This run uses the ASAP7 PDK with modified .lib files. The gates' delay, capacitance and power values were changed, so the results differ from those of the original ASAP7. The other PDK files (.lef, .gds, wire RC) are unchanged.

$ cat src/rtl/fsm_path_sequencer.sv
// fsm_path_sequencer: stores a short program of 2-bit symbols and plays it into a
// Moore FSM. Each run does the following:
//   - holds the FSM in reset for one cycle;
//   - drives one symbol per clock;
//   - samples the FSM output once per symbol;
//   - counts the high samples.
//
// Ports:
//   clk, rstn                 clock, asynchronous active-low reset
//   i_wr_en, i_wr_data        push a symbol into the buffer (IDLE only, not full)
//   i_clr                     empty the buffer (IDLE only, beats i_wr_en)
//   o_full                    buffer holds DEPTH symbols
//   i_start                   begin a run (IDLE only, non-empty program)
//   o_busy, o_done            run in progress / one-cycle completion pulse
//   o_fsm_rstn, o_fsm_input   drive the FSM under test
//   i_fsm_output              Moore output of the FSM under test
//   o_hit_cnt, o_last_out     high-sample count and final sample of the last run
module fsm_path_sequencer #(
  parameter int unsigned DEPTH = 8,
  parameter int unsigned AW    = 3
) (
  input  logic          clk,
  input  logic          rstn,
  input  logic          i_wr_en,
  input  logic [1:0]    i_wr_data,
  input  logic          i_clr,
  output logic          o_full,
  input  logic          i_start,
  output logic          o_busy,
  output logic          o_done,
  output logic          o_fsm_rstn,
  output logic [1:0]    o_fsm_input,
  input  logic          i_fsm_output,
  output logic [AW:0]   o_hit_cnt,
  output logic          o_last_out
);

  typedef enum logic [2:0] {StIdle, StRst, StPlay, StFlush, StDone} state_e;

  localparam logic [AW:0] One    = (AW+1)'(1);
  localparam logic [AW:0] DepthC = (AW+1)'(DEPTH);

  state_e      state;
  logic [AW:0] len;
  logic [AW:0] rd_ptr;
  logic [1:0]  mem [DEPTH];

  logic wr_ok;
  logic start_ok;
  logic sample;

  assign o_full = (len == DepthC);

  // Clear has priority over write; a write in the start cycle joins the run.
  assign wr_ok    = (state == StIdle) && i_wr_en && !o_full && !i_clr;
  assign start_ok = (state == StIdle) && i_start && !i_clr && ((len != '0) || wr_ok);

  // FSM output lags its symbol by one cycle: skip the first PLAY cycle, take FLUSH.
  assign sample = ((state == StPlay) && (rd_ptr != '0)) || (state == StFlush);

  // Buffer storage needs no reset; len alone defines valid contents.
  always_ff @(posedge clk) begin
    if (wr_ok) begin
      mem[len[AW-1:0]] <= i_wr_data;
    end
  end

  always_ff @(posedge clk or negedge rstn) begin
    if (!rstn) begin
      state      <= StIdle;
      len        <= '0;
      rd_ptr     <= '0;
      o_hit_cnt  <= '0;
      o_last_out <= 1'b0;
    end else begin
      if (sample) begin
        o_last_out <= i_fsm_output;
        if (i_fsm_output) begin
          o_hit_cnt <= o_hit_cnt + One;
        end
      end
      unique case (state)
        StIdle: begin
          if (i_clr) begin
            len <= '0;
          end else if (wr_ok) begin
            len <= len + One;
          end
          if (start_ok) begin
            state     <= StRst;
            o_hit_cnt <= '0;
            rd_ptr    <= '0;
          end
        end
        StRst: state <= StPlay;
        StPlay: begin
          rd_ptr <= rd_ptr + One;
          if (rd_ptr == len - One) begin
            state <= StFlush;
          end
        end
        StFlush: state <= StDone;
        StDone:  state <= StIdle;
        default: state <= StIdle;
      endcase
    end
  end

  assign o_busy      = (state == StRst) || (state == StPlay) || (state == StFlush);
  assign o_done      = (state == StDone);
  // Follows rstn combinationally so the FSM is held in reset with the sequencer.
  assign o_fsm_rstn  = rstn && (state != StRst);
  assign o_fsm_input = (state == StPlay) ? mem[rd_ptr[AW-1:0]] : 2'b00;

endmodule

$ cat config.mk
export PLATFORM = asap7
export DESIGN_NAME = fsm_path_sequencer
export DESIGN_NICKNAME = d
export VERILOG_FILES = /design/src/rtl/fsm_path_sequencer.sv
export SDC_FILE = /design/constraint.sdc
export NUM_CORES = 1
export LEC_CHECK = 0
export ABC_AREA = 1
export BC_NLDM_LIB_FILES = /design/modified/asap7sc7p5t_AO_RVT_FF_nldm_211120.lib /design/modified/asap7sc7p5t_INVBUF_RVT_FF_nldm_220122.lib /design/modified/asap7sc7p5t_OA_RVT_FF_nldm_211120.lib /design/modified/asap7sc7p5t_SIMPLE_RVT_FF_nldm_211120.lib /design/modified/asap7sc7p5t_SEQ_RVT_FF_nldm_220123.lib
export BUFFER_PORTS_ARGS = -buffer_cell BUFx3_ASAP7_75t_R
export CAP_MARGIN = 20
export CORE_ASPECT_RATIO = 0.8
export CORE_UTILIZATION = 30
export CORNER = BC
export CTS_CLUSTER_DIAMETER = 10
export DETAILED_ROUTE_END_ITERATION = 8
export GPL_ROUTABILITY_DRIVEN = 1
export GPL_TIMING_DRIVEN = 0
export PLACE_DENSITY = 0.47
export SYNTH_ARGS = -nofsm -noshare
export SYNTH_HDL_FRONTEND = slang
export SYNTH_SLANG_ARGS = --single-unit
$ cat constraint.sdc
# times in ps, capacitances in fF
create_clock -name clk -period 318 [get_ports clk]
set_input_delay 31.8 -clock clk [delete_from_list [all_inputs] [get_ports clk]]
set_output_delay 31.8 -clock clk [all_outputs]
set_load 2 [all_outputs]
$ cat asap7_excerpts/config.mk
# Some lines of asap7/config.mk
# The design's config.mk overrides what is set with ?=.
export DONT_USE_CELLS          = *x1p*_ASAP7* *xp*_ASAP7*
export DONT_USE_CELLS          += SDF* ICG*
export IO_PLACER_H             ?= M4
export IO_PLACER_V             ?= M5
export PLACE_DENSITY ?= 0.60
export MIN_ROUTING_LAYER       ?= M2
export MIN_CLK_ROUTING_LAYER   ?= M4
export MAX_ROUTING_LAYER       ?= M7
$ cat asap7_excerpts/tech.lef
# Some lines of asap7/lef/asap7_tech_1x_201209.lef
LAYER M2
  TYPE ROUTING ;
  DIRECTION HORIZONTAL ;
  WIDTH 0.018 ;
  PITCH 0.045 0.036 ;
END M2
LAYER M3
  TYPE ROUTING ;
  DIRECTION VERTICAL ;
  PITCH 0.036 ;
  WIDTH 0.018 ;
END M3
LAYER M4
  TYPE ROUTING ;
  DIRECTION HORIZONTAL ;
  PITCH 0.048 ;
  WIDTH 0.024 ;
END M4
LAYER M5
  TYPE ROUTING ;
  DIRECTION VERTICAL ;
  PITCH 0.048 ;
  WIDTH 0.024 ;
END M5
LAYER M6
  TYPE ROUTING ;
  DIRECTION HORIZONTAL ;
  PITCH 0.064 ;
  WIDTH 0.032 ;
END M6
LAYER M7
  TYPE ROUTING ;
  DIRECTION VERTICAL ;
  PITCH 0.064 ;
  WIDTH 0.032 ;
  TYPE ROUTING ;
  DIRECTION VERTICAL ;
END M7
# Some lines of asap7/lef/asap7sc7p5t_28_R_1x_220121a.lef
SITE asap7sc7p5t
  CLASS CORE ;
  SIZE 0.054 BY 0.270 ;
END asap7sc7p5t
$ cat asap7_excerpts/setRC.tcl
# Some lines of asap7/setRC.tcl
# Resistance in kohm and capacitance in fF, per um of wire. Final timing uses extracted values instead.
set_layer_rc -layer M2 -resistance 4.62311E-02 -capacitance 1.84542E-01
set_layer_rc -layer M3 -resistance 3.63251E-02 -capacitance 1.53955E-01
set_layer_rc -layer M4 -resistance 2.03083E-02 -capacitance 1.89434E-01
set_layer_rc -layer M5 -resistance 1.93005E-02 -capacitance 1.71593E-01
set_layer_rc -layer M6 -resistance 1.18619E-02 -capacitance 1.76146E-01
set_layer_rc -layer M7 -resistance 1.25311E-02 -capacitance 1.47030E-01
set_wire_rc -signal -resistance 3.23151E-02 -capacitance 1.73323E-01
set_wire_rc -clock -resistance 5.13971E-02 -capacitance 1.44549E-01
$ cat asap7_excerpts/modified/cells.lib
/* Modified .lib (not the original ASAP7 values) */
/* Excerpt of the modified library that the flow read. It holds, for a selection of cell families,
   the type with the most instances after synthesis (run 1). It also covers part of the worst setup
   path after layout (run 1). Some of that path's arcs have their delay table, with only the index
   points near the path's slews and loads. Further tables are examples, with their first few index
   points only. All files have the units and conditions of the first. Other cells, attributes and
   tables are omitted. */
/* /design/modified/asap7sc7p5t_AO_RVT_FF_nldm_211120.lib (modified) */
library (asap7sc7p5t_AO_RVT_FF_nldm_211120) {
  delay_model : table_lookup;
  capacitive_load_unit (1,ff);
  leakage_power_unit : "1pW";
  time_unit : "1ps";
  voltage_unit : "1V";
  nom_voltage : 0.77;
  lu_table_template (delay_template_7x7_x1) {
    variable_1 : input_net_transition;
    variable_2 : total_output_net_capacitance;
  }
  power_lut_template (power_template_7x7_x1) {
    variable_1 : input_transition_time;
    variable_2 : total_output_net_capacitance;
  }
  cell (AO21x1_ASAP7_75t_R) {
    area : 0.08748;
    leakage_power () {
      value : 49.2091;
    }
    pin (Y) {
      direction : output;
      function : "(A1 * A2) + (B)";
      max_capacitance : 46.08;
      timing () {
        related_pin : "A1";
        timing_sense : positive_unate;
        timing_type : combinational;
        cell_fall (delay_template_7x7_x1) {
          index_1 ("5, 10, 20, 40");
          index_2 ("0.72, 1.44, 2.88");
          values ( \
            "14.8274, 17.0987, 21.0331", \
            "16.3796, 18.6496, 22.589", \
            "19.3709, 21.6596, 25.6064", \
            "23.7477, 26.0878, 30.1478" \
          );
        }
      }
      internal_power () {
        related_pin : "B";
        when : "(!A1 * !A2)";
        rise_power (power_template_7x7_x1) {
          index_1 ("5, 10, 20");
          index_2 ("0.72, 1.44, 2.88");
          values ( \
            "0.113352, 0.118685, 0.12331", \
            "0.10791, 0.112298, 0.117084", \
            "0.104723, 0.1087, 0.113755" \
          );
        }
      }
    }
    pin (A1) {
      direction : input;
      capacitance : 0.601408;
      rise_capacitance : 0.601408;
      fall_capacitance : 0.593249;
    }
    pin (A2) {
      direction : input;
      capacitance : 0.615148;
      rise_capacitance : 0.615148;
      fall_capacitance : 0.614981;
    }
    pin (B) {
      direction : input;
      capacitance : 0.615429;
      rise_capacitance : 0.608013;
      fall_capacitance : 0.615429;
    }
  }
}
/* /design/modified/asap7sc7p5t_INVBUF_RVT_FF_nldm_220122.lib (modified) */
library (asap7sc7p5t_INVBUF_RVT_FF_nldm_211120) {
  lu_table_template (delay_template_7x7_x1) {
    variable_1 : input_net_transition;
    variable_2 : total_output_net_capacitance;
  }
  cell (BUFx3_ASAP7_75t_R) {
    area : 0.08748;
    pin (Y) {
      direction : output;
      function : "A";
      max_capacitance : 92.16;
      timing () {
        related_pin : "A";
        timing_sense : positive_unate;
        timing_type : combinational;
        cell_rise (delay_template_7x7_x1) {
          index_1 ("20, 40, 80");
          index_2 ("1.44, 2.88");
          values ( \
            "15.8255, 17.495", \
            "19.397, 21.1285", \
            "24.01, 25.8579" \
          );
        }
      }
    }
    pin (A) {
      direction : input;
      capacitance : 0.631097;
      rise_capacitance : 0.630963;
      fall_capacitance : 0.631097;
    }
  }
  cell (BUFx6f_ASAP7_75t_R) {
    area : 0.1458;
    leakage_power () {
      value : 101.763;
    }
    pin (Y) {
      direction : output;
      function : "A";
      max_capacitance : 184.32;
    }
    pin (A) {
      direction : input;
      capacitance : 1.21318;
      rise_capacitance : 1.21318;
      fall_capacitance : 1.20995;
    }
  }
  cell (INVx1_ASAP7_75t_R) {
    area : 0.04374;
    leakage_power () {
      value : 17.6127;
    }
    pin (Y) {
      direction : output;
      function : "!A";
      max_capacitance : 46.08;
      timing () {
        related_pin : "A";
        timing_sense : negative_unate;
        timing_type : combinational;
        cell_fall (delay_template_7x7_x1) {
          index_1 ("10, 20, 40");
          index_2 ("2.88, 5.76, 11.52");
          values ( \
            "21.4887, 33.972, 59.0733", \
            "27.1383, 40.161, 65.0829", \
            "35.3322, 51.5023, 77.314" \
          );
        }
      }
    }
    pin (A) {
      direction : input;
      capacitance : 0.772599;
      rise_capacitance : 0.772556;
      fall_capacitance : 0.772599;
    }
  }
}
/* /design/modified/asap7sc7p5t_OA_RVT_FF_nldm_211120.lib (modified) */
library (asap7sc7p5t_OA_RVT_FF_nldm_211120) {
  lu_table_template (delay_template_7x7_x1) {
    variable_1 : input_net_transition;
    variable_2 : total_output_net_capacitance;
  }
  cell (OAI21x1_ASAP7_75t_R) {
    area : 0.11664;
    leakage_power () {
      value : 39.3771;
    }
    pin (Y) {
      direction : output;
      function : "(!A1 * !A2) + (!B)";
      max_capacitance : 46.08;
      timing () {
        related_pin : "A1";
        timing_sense : negative_unate;
        timing_type : combinational;
        cell_rise (delay_template_7x7_x1) {
          index_1 ("5, 10, 20");
          index_2 ("0.72, 1.44, 2.88");
          values ( \
            "9.22516, 11.5434, 16.0289", \
            "11.0467, 13.3286, 17.8278", \
            "14.0867, 16.9091, 21.7286" \
          );
        }
      }
    }
    pin (A1) {
      direction : input;
      capacitance : 1.23921;
      rise_capacitance : 1.23921;
      fall_capacitance : 1.22492;
    }
    pin (A2) {
      direction : input;
      capacitance : 1.07892;
      rise_capacitance : 1.07761;
      fall_capacitance : 1.07892;
    }
    pin (B) {
      direction : input;
      capacitance : 1.37889;
      rise_capacitance : 1.37827;
      fall_capacitance : 1.37889;
    }
  }
}
/* /design/modified/asap7sc7p5t_SIMPLE_RVT_FF_nldm_211120.lib (modified) */
library (asap7sc7p5t_SIMPLE_RVT_FF_nldm_250407) {
  lu_table_template (delay_template_7x7) {
    variable_1 : input_net_transition;
    variable_2 : total_output_net_capacitance;
  }
  power_lut_template (power_template_7x7) {
    variable_1 : input_transition_time;
    variable_2 : total_output_net_capacitance;
  }
  cell (AND2x2_ASAP7_75t_R) {
    area : 0.08748;
    cell_leakage_power : 55.7476;
    leakage_power () {
      value : 55.7476;
    }
    pin (Y) {
      direction : output;
      function : "(A * B)";
      max_capacitance : 92.16;
      timing () {
        related_pin : "A";
        timing_sense : positive_unate;
        timing_type : combinational;
        cell_rise (delay_template_7x7) {
          index_1 ("5, 10");
          index_2 ("1.44, 2.88");
          values ( \
            "24.4819, 28.6739", \
            "26.116, 30.304" \
          );
        }
      }
    }
    pin (A) {
      direction : input;
      capacitance : 0.701253;
      rise_capacitance : 0.701253;
      fall_capacitance : 0.687253;
    }
    pin (B) {
      direction : input;
      capacitance : 0.715494;
      rise_capacitance : 0.714412;
      fall_capacitance : 0.715494;
    }
  }
  cell (NAND2x1_ASAP7_75t_R) {
    area : 0.08748;
    cell_leakage_power : 44.5439;
    leakage_power () {
      value : 44.5439;
    }
    pin (Y) {
      direction : output;
      function : "(!A) + (!B)";
      max_capacitance : 46.08;
      timing () {
        related_pin : "A";
        timing_sense : negative_unate;
        timing_type : combinational;
        cell_rise (delay_template_7x7) {
          index_1 ("5, 10, 20");
          index_2 ("0.72, 1.44, 2.88");
          values ( \
            "9.15083, 11.5135, 16.1062", \
            "11.0849, 13.4617, 18.0856", \
            "14.5073, 17.3353, 22.1415" \
          );
        }
      }
      internal_power () {
        related_pin : "B";
        rise_power (power_template_7x7) {
          index_1 ("5, 10, 20");
          index_2 ("0.72, 1.44, 2.88");
          values ( \
            "0.32633, 0.356784, 0.384649", \
            "0.297632, 0.324054, 0.354787", \
            "0.287487, 0.303293, 0.324499" \
          );
        }
      }
    }
    pin (A) {
      direction : input;
      capacitance : 1.31636;
      rise_capacitance : 1.31636;
      fall_capacitance : 1.27528;
    }
    pin (B) {
      direction : input;
      capacitance : 1.31827;
      rise_capacitance : 1.31631;
      fall_capacitance : 1.31827;
    }
  }
  cell (NOR2x1_ASAP7_75t_R) {
    area : 0.08748;
    cell_leakage_power : 23.3952;
    leakage_power () {
      value : 23.3952;
    }
    pin (Y) {
      direction : output;
      function : "(!A * !B)";
      max_capacitance : 46.08;
      timing () {
        related_pin : "A";
        timing_sense : negative_unate;
        timing_type : combinational;
        cell_rise (delay_template_7x7) {
          index_1 ("5, 10, 20");
          index_2 ("0.72, 1.44");
          values ( \
            "11.189, 14.3042", \
            "13.1988, 16.4134", \
            "15.7881, 19.6208" \
          );
        }
      }
    }
    pin (A) {
      direction : input;
      capacitance : 1.47074;
      rise_capacitance : 1.42121;
      fall_capacitance : 1.47074;
    }
    pin (B) {
      direction : input;
      capacitance : 1.49066;
      rise_capacitance : 1.49066;
      fall_capacitance : 1.48801;
    }
  }
  cell (OR4x1_ASAP7_75t_R) {
    area : 0.10206;
    cell_leakage_power : 32.0963;
    leakage_power () {
      value : 32.0963;
    }
    pin (Y) {
      direction : output;
      function : "(A) + (B) + (C) + (D)";
      max_capacitance : 46.08;
      timing () {
        related_pin : "A";
        timing_sense : positive_unate;
        timing_type : combinational;
        cell_rise (delay_template_7x7) {
          index_1 ("5, 10");
          index_2 ("0.72, 1.44");
          values ( \
            "12.5864, 15.1851", \
            "14.3848, 16.9866" \
          );
        }
      }
    }
    pin (A) {
      direction : input;
      capacitance : 0.597806;
      rise_capacitance : 0.597806;
      fall_capacitance : 0.596396;
    }
    pin (B) {
      direction : input;
      capacitance : 0.558417;
      rise_capacitance : 0.547951;
      fall_capacitance : 0.558417;
    }
    pin (C) {
      direction : input;
      capacitance : 0.557224;
      rise_capacitance : 0.545696;
      fall_capacitance : 0.557224;
    }
    pin (D) {
      direction : input;
      capacitance : 0.573703;
      rise_capacitance : 0.56117;
      fall_capacitance : 0.573703;
    }
  }
  cell (TIEHIx1_ASAP7_75t_R) {
    area : 0.04374;
    cell_leakage_power : 0.536205;
    leakage_power () {
      value : 0.536205;
    }
    pin (H) {
      direction : output;
      function : "1";
    }
  }
  cell (XNOR2x2_ASAP7_75t_R) {
    area : 0.16038;
    cell_leakage_power : 109.599;
    leakage_power () {
      value : 109.599;
    }
    pin (Y) {
      direction : output;
      function : "(A * B) + (!A * !B)";
      max_capacitance : 92.16;
      timing () {
        related_pin : "A";
        timing_sense : non_unate;
        timing_type : combinational;
        cell_rise (delay_template_7x7) {
          index_1 ("5, 10, 20");
          index_2 ("1.44, 2.88");
          values ( \
            "37.7382, 41.8649", \
            "39.8411, 43.9776", \
            "43.5215, 47.6527" \
          );
        }
      }
    }
    pin (A) {
      direction : input;
      capacitance : 1.13635;
      rise_capacitance : 1.12962;
      fall_capacitance : 1.13635;
    }
    pin (B) {
      direction : input;
      capacitance : 1.06506;
      rise_capacitance : 1.06506;
      fall_capacitance : 0.964128;
    }
  }
}
/* /design/modified/asap7sc7p5t_SEQ_RVT_FF_nldm_220123.lib (modified) */
library (asap7sc7p5t_SEQ_RVT_FF_nldm_220123) {
  lu_table_template (delay_template_7x7) {
    variable_1 : input_net_transition;
    variable_2 : total_output_net_capacitance;
  }
  power_lut_template (passive_power_template_7x1) {
    variable_1 : input_transition_time;
  }
  cell (DFFASRHQNx1_ASAP7_75t_R) {
    area : 0.37908;
    leakage_power () {
      value : 78.1751;
    }
    pin (QN) {
      direction : output;
      function : "IQN";
      max_capacitance : 46.08;
      timing () {
        related_pin : "CLK";
        timing_sense : non_unate;
        timing_type : rising_edge;
        cell_rise (delay_template_7x7) {
          index_1 ("10, 20, 40");
          index_2 ("1.44, 2.88, 5.76");
          values ( \
            "43.261, 49.2684, 59.2347", \
            "46.0505, 52.0573, 62.0267", \
            "50.095, 56.1035, 66.0721" \
          );
        }
      }
    }
    pin (CLK) {
      direction : input;
      capacitance : 0.659129;
      rise_capacitance : 0.659129;
      fall_capacitance : 0.658875;
      internal_power () {
        when : "(!D * !RESETN * !SETN * !QN)";
        rise_power (passive_power_template_7x1) {
          index_1 ("5, 10, 20");
          values ( \
            "0.498405, 0.491193, 0.484208" \
          );
        }
      }
    }
    pin (D) {
      direction : input;
      capacitance : 0.816692;
      rise_capacitance : 0.816692;
      fall_capacitance : 0.812869;
    }
    pin (RESETN) {
      direction : input;
      capacitance : 1.05181;
      rise_capacitance : 1.05181;
      fall_capacitance : 1.0484;
    }
    pin (SETN) {
      direction : input;
      capacitance : 1.52544;
      rise_capacitance : 1.52236;
      fall_capacitance : 1.52544;
    }
    ff (IQN,IQNN) {
      clear : "!SETN";
      clocked_on : "CLK";
      next_state : "!D";
      preset : "!RESETN";
    }
  }
}
# results with the modified .lib
# [The excerpt's cells in the synthesized netlist (run 1)]
[synth_cells_by_type] cell_type="AO21x1" count=39 total_area_um2=3.412
[synth_cells_by_type] cell_type="NAND2x1" count=33 total_area_um2=2.887
[synth_cells_by_type] cell_type="INVx1" count=27 total_area_um2=1.181
[synth_cells_by_type] cell_type="OAI21x1" count=17 total_area_um2=1.983
[synth_cells_by_type] cell_type="DFFASRHQNx1" count=16 total_area_um2=6.065
[synth_cells_by_type] cell_type="NOR2x1" count=12 total_area_um2=1.050
[synth_cells_by_type] cell_type="BUFx6f" count=5 total_area_um2=0.729
[synth_cells_by_type] cell_type="OR4x1" count=5 total_area_um2=0.510
[synth_cells_by_type] cell_type="BUFx3" count=3 total_area_um2=0.262
[synth_cells_by_type] cell_type="AND2x2" count=2 total_area_um2=0.175
[synth_cells_by_type] cell_type="XNOR2x2" count=1 total_area_um2=0.160
[synth_cells_by_type] cell_type="TIEHIx1" count=1 total_area_um2=0.044
[synth_cells_by_type] cell_type="types not in the excerpt (17)" count=77 total_area_um2=11.897
[synth_cells_by_type] cell_type="all cells" count=238 total_area_um2=30.356

# [Worst setup path after layout (run 1), arc by arc]
# Extracted parasitics: loads include the wires, and delays are computed at the effective capacitance, not at the whole load.
[layout_path_start] kind="flip-flop to output port" launch_clk_at_ps=41.6
[layout_arcs] cell_type="DFFASRHQNx1" pins="CLK->QN" edge_in_out="rise->rise" input_wire_delay_ps=0.0 input_transition_ps=18.8 load_fF=2.24 cell_delay_ps=48.9 out_arrival_ps=90.5
[layout_arcs] cell_type="BUFx2" pins="A->Y" edge_in_out="rise->rise" input_wire_delay_ps=0.3 input_transition_ps=24.5 load_fF=9.37 cell_delay_ps=28.8 out_arrival_ps=119.6
[layout_arcs] cell_type="INVx1" pins="A->Y" edge_in_out="rise->fall" input_wire_delay_ps=0.8 input_transition_ps=32.4 load_fF=3.57 cell_delay_ps=35.7 out_arrival_ps=156.1
[layout_arcs] cell_type="BUFx2" pins="A->Y" edge_in_out="fall->fall" input_wire_delay_ps=0.3 input_transition_ps=47.4 load_fF=10.27 cell_delay_ps=35.4 out_arrival_ps=191.8
[layout_arcs] cell_type="AO21x1" pins="A1->Y" edge_in_out="fall->fall" input_wire_delay_ps=0.8 input_transition_ps=31.1 load_fF=0.91 cell_delay_ps=22.4 out_arrival_ps=215.0
[layout_arcs] cell_type="AO21x1" pins="A1->Y" edge_in_out="fall->fall" input_wire_delay_ps=0.1 input_transition_ps=8.9 load_fF=1.57 cell_delay_ps=18.6 out_arrival_ps=233.7
[layout_arcs] cell_type="AOI21x1" pins="A2->Y" edge_in_out="fall->rise" input_wire_delay_ps=0.2 input_transition_ps=12.6 load_fF=0.90 cell_delay_ps=10.1 out_arrival_ps=244.0
[layout_arcs] cell_type="BUFx3" pins="A->Y" edge_in_out="rise->rise" input_wire_delay_ps=0.1 input_transition_ps=23.2 load_fF=2.13 cell_delay_ps=17.1 out_arrival_ps=261.3
[layout_path_end] t_arrival_ps=261.5 required_time_ps=286.2 slack_ps=24.7

# results with the modified .lib
==> impl_metrics.tcl, run 1 <==
set metrics [dict create \
    peakVddDrop_v 0.00795 \
    postCtsSetupBuffers 0 \
    cts-htree-levels 2 \
    synth_cell_type_count 29 \
    clockBufferDepth 2 \
    std_cell_rows 33 \
    via_per_inst 5.94 \
    die_x_um 13.2 \
    drv_slew 0 \
    syn2layout_area_growth_pct 16.3 \
    vias 2054 \
    hold_path.class "primary input to async pin" \
    slew_headroom_pct 63.2 \
    grt_pass1_vias 1979 \
    reg2reg_slack_ps 95 \
    ys.warnings.count 1 \
    initial_core_util_pct 30.5 \
    hold_viol 0 \
    path_class "flop to primary output" \
    avgSynthCellArea_um2 0.128 \
    nNetsFinal 287 \
    clock_latency_ps 42 \
    clkSinkCount 32 \
    worstPathArrival_ps 262 \
    dp_hpwl_um 456 \
    power.total_mw 1.15 \
    drt-initial-drc-count 30 \
    synth_seq_cells 32 \
    max_stage_delay_ps 49 \
    place_area_um2 34.5 \
    max_cap_violations 0 \
    cp_slowest_cell "DFFASRHQNx1" \
    dieArea_um2 146 \
    worst_slew_pin_slew_ps 118 \
    gp_congestion 0.511 \
    wire_per_inst_um 1.67 \
    cts_tree "done" \
    setup_tns_ps 0 \
    seq_area_frac_synth_pct 35.4 \
    finalSetupViolCount 0 \
    p_leak_nw 9.48 \
    fmax_mhz 3410 \
    grtUsageTotal_pct 5.13 \
    core_area_um2 99.6 \
    clk_pin_slew_ps 19 \
    status "finished clean" \
    port_buffers 18 \
    synth_top_area_share_pct 20.0 \
    critPathRequiredTime_ps 286 \
    layout_common_cells "AO21x1, NAND2x1, INVx1" \
    synth_area_um2 30.4 \
    routed_wl_um 578 \
    worstPathCellList "BUFx2, INVx1, BUFx2, AO21x1, AO21x1, AOI21x1, BUFx3" \
    netlist_instances 238 \
    p_per_area_mw_per_mm2 32500 \
    synth_area_leaders "DFFASRHQNx1, DFFHQNx1, AO21x1" \
    antennaDiodeCount 0 \
    start_kind "flop" \
    cp-end-kind "primary output" \
    numCtsBuffers 5 \
    path_max_fanout 10 \
    finalCritPeriodShare_pct 92.2 \
    utilization_pct 35.4 \
    grt_overflow 0 \
    min_period_ps 293 \
    antenna_left 0 \
    synth.largest_area_cell "DFFASRHQNx1" \
    drive_gt1_share_pct 23.2 \
    layout_commonest_cell "AO21x1" \
    design_area_um2 35.3 \
    grt_pass1_wl_um 965 \
    cp_top_family "buffers and inverters" \
    worst-path-buf-inv 4 \
    skew_ps 2.23 \
    drc 0 \
    die_h_um 11.0 \
    drt_pass1_iterations 3 \
    grt_max_degree 18 \
    rsz0062_at_grt "false" \
    cts.root.buffer_cell "BUFx4" \
    io_pins 19 \
]
## registers in the layout, indices dropped and copies added, names as in the netlist
| register | count |
|---|---|
| o_last_out | 1 |
| rd_ptr | 4 |
| len | 4 |
| state | 3 |
| mem | 16 |
| o_hit_cnt | 4 |
## repair_timing
action	in CTS	in global routing
endpoints found under the hold margin	16	0
hold buffers	1	0
setup endpoints to repair	0	0
resized for setup	0	0
## cell usage after synthesis
| cell | n |
|---|---|
| XNOR2x2 | 1 |
| INVx1 | 27 |
| AOI211x1 | 3 |
| NOR2x1 | 12 |
| DFFHQNx1 | 16 |
| AO21x2 | 1 |
| OR4x1 | 5 |
| OAI21x1 | 17 |
| INVx2 | 4 |
| OA21x2 | 4 |
| AO21x1 | 39 |
| NAND3x1 | 2 |
| OR2x2 | 3 |
| NAND2x2 | 3 |
| BUFx3 | 3 |
| AND3x1 | 2 |
| TIEHIx1 | 1 |
| DFFASRHQNx1 | 16 |
| OAI22x1 | 1 |
| BUFx4f | 1 |
| AND2x2 | 2 |
| NAND3x2 | 2 |
| AOI21x1 | 26 |
| AO31x2 | 1 |
| BUFx2 | 3 |
| BUFx6f | 5 |
| INVx3 | 4 |
| NOR2x2 | 1 |
| NAND2x1 | 33 |
## where the power goes
group / switching [mW] / internal (mW)
registers: 0.0392 / 0.357
clock network: 0.0681 / 0.0587
logic: 0.358 / 0.266
total: 0.466 / 0.681
## cells by family (layout without fill, tap and decap cells)
group | count (synthesis) | count (layout) | synth area share [%]
other cells | 1 | 16 | 0.144
simple gates | 65 | 65 | 21.6
flops | 32 | 32 | 35.4
xor+xnor | 1 | 1 | 0.528
compound gates | 92 | 92 | 32.4
buf+inv | 47 | 74 | 9.99
## worst paths after layout
kind | from | endpoint | cells after the start
setup / recovery | rd_ptr[0] | o_fsm_input[1] | 7
setup reg to reg | state[1] | mem[4][1] | 7
max in group asynchronous | rstn | rd_ptr[2] | 2
hold / removal | rstn | o_last_out | 2
min in group clk | i_wr_data[1] | mem[0][1] | 2
hold reg to reg | o_hit_cnt[2] | o_hit_cnt[2] | 1
## metal layers
| metal | wire (µm) | up-vias | GRT usage (%) | part of all wire, % |
|---|---|---|---|---|
| M4 | 20 | 21 | 1.27 | 3.5 |
| M1 | - | 842 | - | - |
| M5 | 16 | 0 | 1.40 | 2.8 |
| M6 | 0 | 0 | 0 | 0 |
| M7 | 0 | - | 0 | 0 |
| M3 | 264 | 61 | 9.51 | 46 |
| M2 | 278 | 1130 | 12.9 | 48 |
## metrics by stage
step           worst slack (ps)  cells  hold slack, ps
6_report                   24.7    346            2.53
5_1_grt                    10.9    346            2.63
4_1_cts                    22.2    346            2.65
3_5_place_dp               70.6    337            36.1
3_3_place_gp               72.1    337            36.1
2_1_floorplan               105    253            14.4
## final cells by class
type                    count  area [µm²]
well taps                  66        1.92
plain buffers              12        1.33
clock buffers               5       0.510
fillers                   535        64.3
clock inverters             3       0.204
multi-input cells         158        16.5
inverters                  35        1.71
repair buffers             19        1.65
flip-flops and latches     32        10.7
tie cells                  16       0.700
No activity file was read; power rests on OpenSTA's default activity.
==> inputs of run 2 (changes only) <==
--- a/config.mk
+++ b/config.mk
@@ -15,7 +15,6 @@
 export CTS_CLUSTER_DIAMETER = 10
 export DETAILED_ROUTE_END_ITERATION = 8
 export GPL_ROUTABILITY_DRIVEN = 1
-export GPL_TIMING_DRIVEN = 0
 export PLACE_DENSITY = 0.47
 export SYNTH_ARGS = -nofsm -noshare
 export SYNTH_HDL_FRONTEND = slang
# results with the modified .lib
==> run 2 against run 1 <==
Compared with the run above:
- clock-buffer cell count is the same
- non-clock buffer count is 4 lower
- largest cell class unchanged
- combinational power down 11%
- die area did not move
- clock power about the same
- worst hold slack worse by 0.42 ps
- final cell count shrank 1.2%
- highest routed layer unchanged
- via count increased by 2.7%
==> impl_metrics.tcl, run 2 (synthesized netlist as in run 1, its figures left out) <==
set metrics [dict create \
    n_fill_cell 520 \
    skew_ps 2.26 \
    top_layer_used "M5" \
    rsz0062_at_grt "false" \
    register_area_um2 10.7 \
    drc 0 \
    worstRegToRegCells 5 \
    finalCritPeriodShare_pct 94.7 \
    grt_max_degree 18 \
    antennaDiodeCount 0 \
    clockBufferDepth 2 \
    cp-end-kind "primary output" \
    vias 2110 \
    multiInputGateArea_um2 16.5 \
    r2r-start "state[1]" \
    numCtsBuffers 5 \
    setup_tns_ps 0 \
    hold_path.class "primary input to async pin" \
    dp_hpwl_um 457 \
    max_cap_violations 0 \
    worstPathCellList "NAND2x2, NOR2x1, INVx2, AOI21x1, BUFx3" \
    fmax_mhz 3320 \
    drt-initial-drc-count 16 \
    grt_overflow 0 \
    clk_pin_slew_ps 19 \
    status "finished clean" \
    grtUsageTotal_pct 5.18 \
    critPathRequiredTime_ps 286 \
    m3_length_um 271 \
    syn2layout_area_growth_pct 14.3 \
    die_x_um 13.2 \
    port_buffers 18 \
    pre_cts_slack_ps 46.0 \
    reg2reg_slack_ps 56 \
    grt_pass1_wl_um 971 \
    cp_slowest_cell "DFFASRHQNx1" \
    cts-htree-levels 2 \
    nNetsFinal 283 \
    min_period_ps 301 \
    setup_ws_ps 17.0 \
    worstPathArrival_ps 269 \
    drive_gt1_share_pct 22.8 \
    drt-m2-wl_um 264 \
    fin_hold_ws_ps 2.11 \
    worst_slew_pin_slew_ps 114 \
    path_max_fanout 5 \
    path_class "flop to primary output" \
    layout_commonest_cell "AO21x1" \
    cts.root.buffer_cell "BUFx4" \
    postCtsSetupBuffers 0 \
    start_kind "flop" \
    grt_pass1_vias 1938 \
    dieArea_um2 146 \
    clock_latency_ps 42 \
    route.m4.wl_um 25 \
    p_leak_nw 9.12 \
    max_stage_delay_ps 71 \
    cts_tree "done" \
    peakVddDrop_v 0.00835 \
    core_area_um2 99.6 \
    hold_viol 0 \
    clkSinkCount 32 \
    layout_common_cells "AO21x1, NAND2x1, AOI21x1, BUFx3, INVx1" \
    die_h_um 11.0 \
    finalSetupViolCount 0 \
    slew_headroom_pct 64.3 \
    utilization_pct 34.8 \
    gp_congestion 0.509 \
    initial_core_util_pct 30.5 \
    via_per_inst 6.17 \
    std_cell_rows 33 \
    largest_register_ffs 16 \
    routed_wl_um 577 \
    drv_slew 0 \
    antenna_left 0 \
    drt_pass1_iterations 2 \
    wire_per_inst_um 1.69 \
    r2r_end "mem[6][1]" \
    p_per_area_mw_per_mm2 32500 \
    io_pins 19 \
]
run 2: cell count changes in the layout (fill, tap and decap cells not counted), sizes merged:
cell / before / now
BUF: 36 / 32
run 2: worst max path at each step:
stage	startpoint	end	slack (ps)	cells after the start
2_1_floorplan	rd_ptr[0]	o_fsm_input[0]	105	6
5_1_grt	state[2]	o_fsm_input[1]	8	5
3_5_place_dp	state[2]	o_fsm_input[1]	46	5
4_1_cts	rd_ptr[1]	o_fsm_input[0]	7	6
3_3_place_gp	state[2]	o_fsm_input[0]	48	5
6_report	state[2]	o_fsm_input[1]	17	5
run 2: per-layer routing:
layer | vias to the layer above | GRT usage (%)
M7 | - | 0
M6 | 0 | 0
M5 | 0 | 1.48
M4 | 25 | 1.65
M3 | 75 | 9.70
M2 | 1176 | 12.5
M1 | 834 | -
run 2: timing repair:
action | 4_1_cts | 5_1_grt
resized for setup | 1 | 1
hold endpoints to repair | 16 | 0
endpoints found under the setup margin | 2 | 2
hold buffers | 1 | 0
run 2: cell type report:
class | instances | area share (%)
timing repair buffer | 27 | 6.76
clock buffer | 5 | 1.47
tie | 16 | 2.02
multi-input combinational | 158 | 47.7
sequential | 32 | 30.9
tap | 66 | 5.55
clock inverter | 3 | 0.588
inverter | 35 | 5.00
run 2: where the power goes:
| group | switching (mW) | internal (mW) | total [mW] |
|---|---|---|---|
| combinational | 0.309 | 0.249 | 0.558 |
| clock | 0.0687 | 0.0587 | 0.127 |
| sequential | 0.0847 | 0.357 | 0.442 |
run 2: critical path, delay by kind of cell, from the launching register on:
kind            cells  cell delay, ps
buf+inv             2              62
flops               1              71
compound gates      1              13
simple gates        2              80
run 2: stage by stage:
step	std cells	area [µm²]	power [mW]
final	342	34.7	1.13
after global routing	342	34.7	1.17
after CTS	342	34.7	1.14
after detailed placement	333	33.9	1.01
after global placement	333	33.9	1.01
after floorplan	253	31.0	0.935
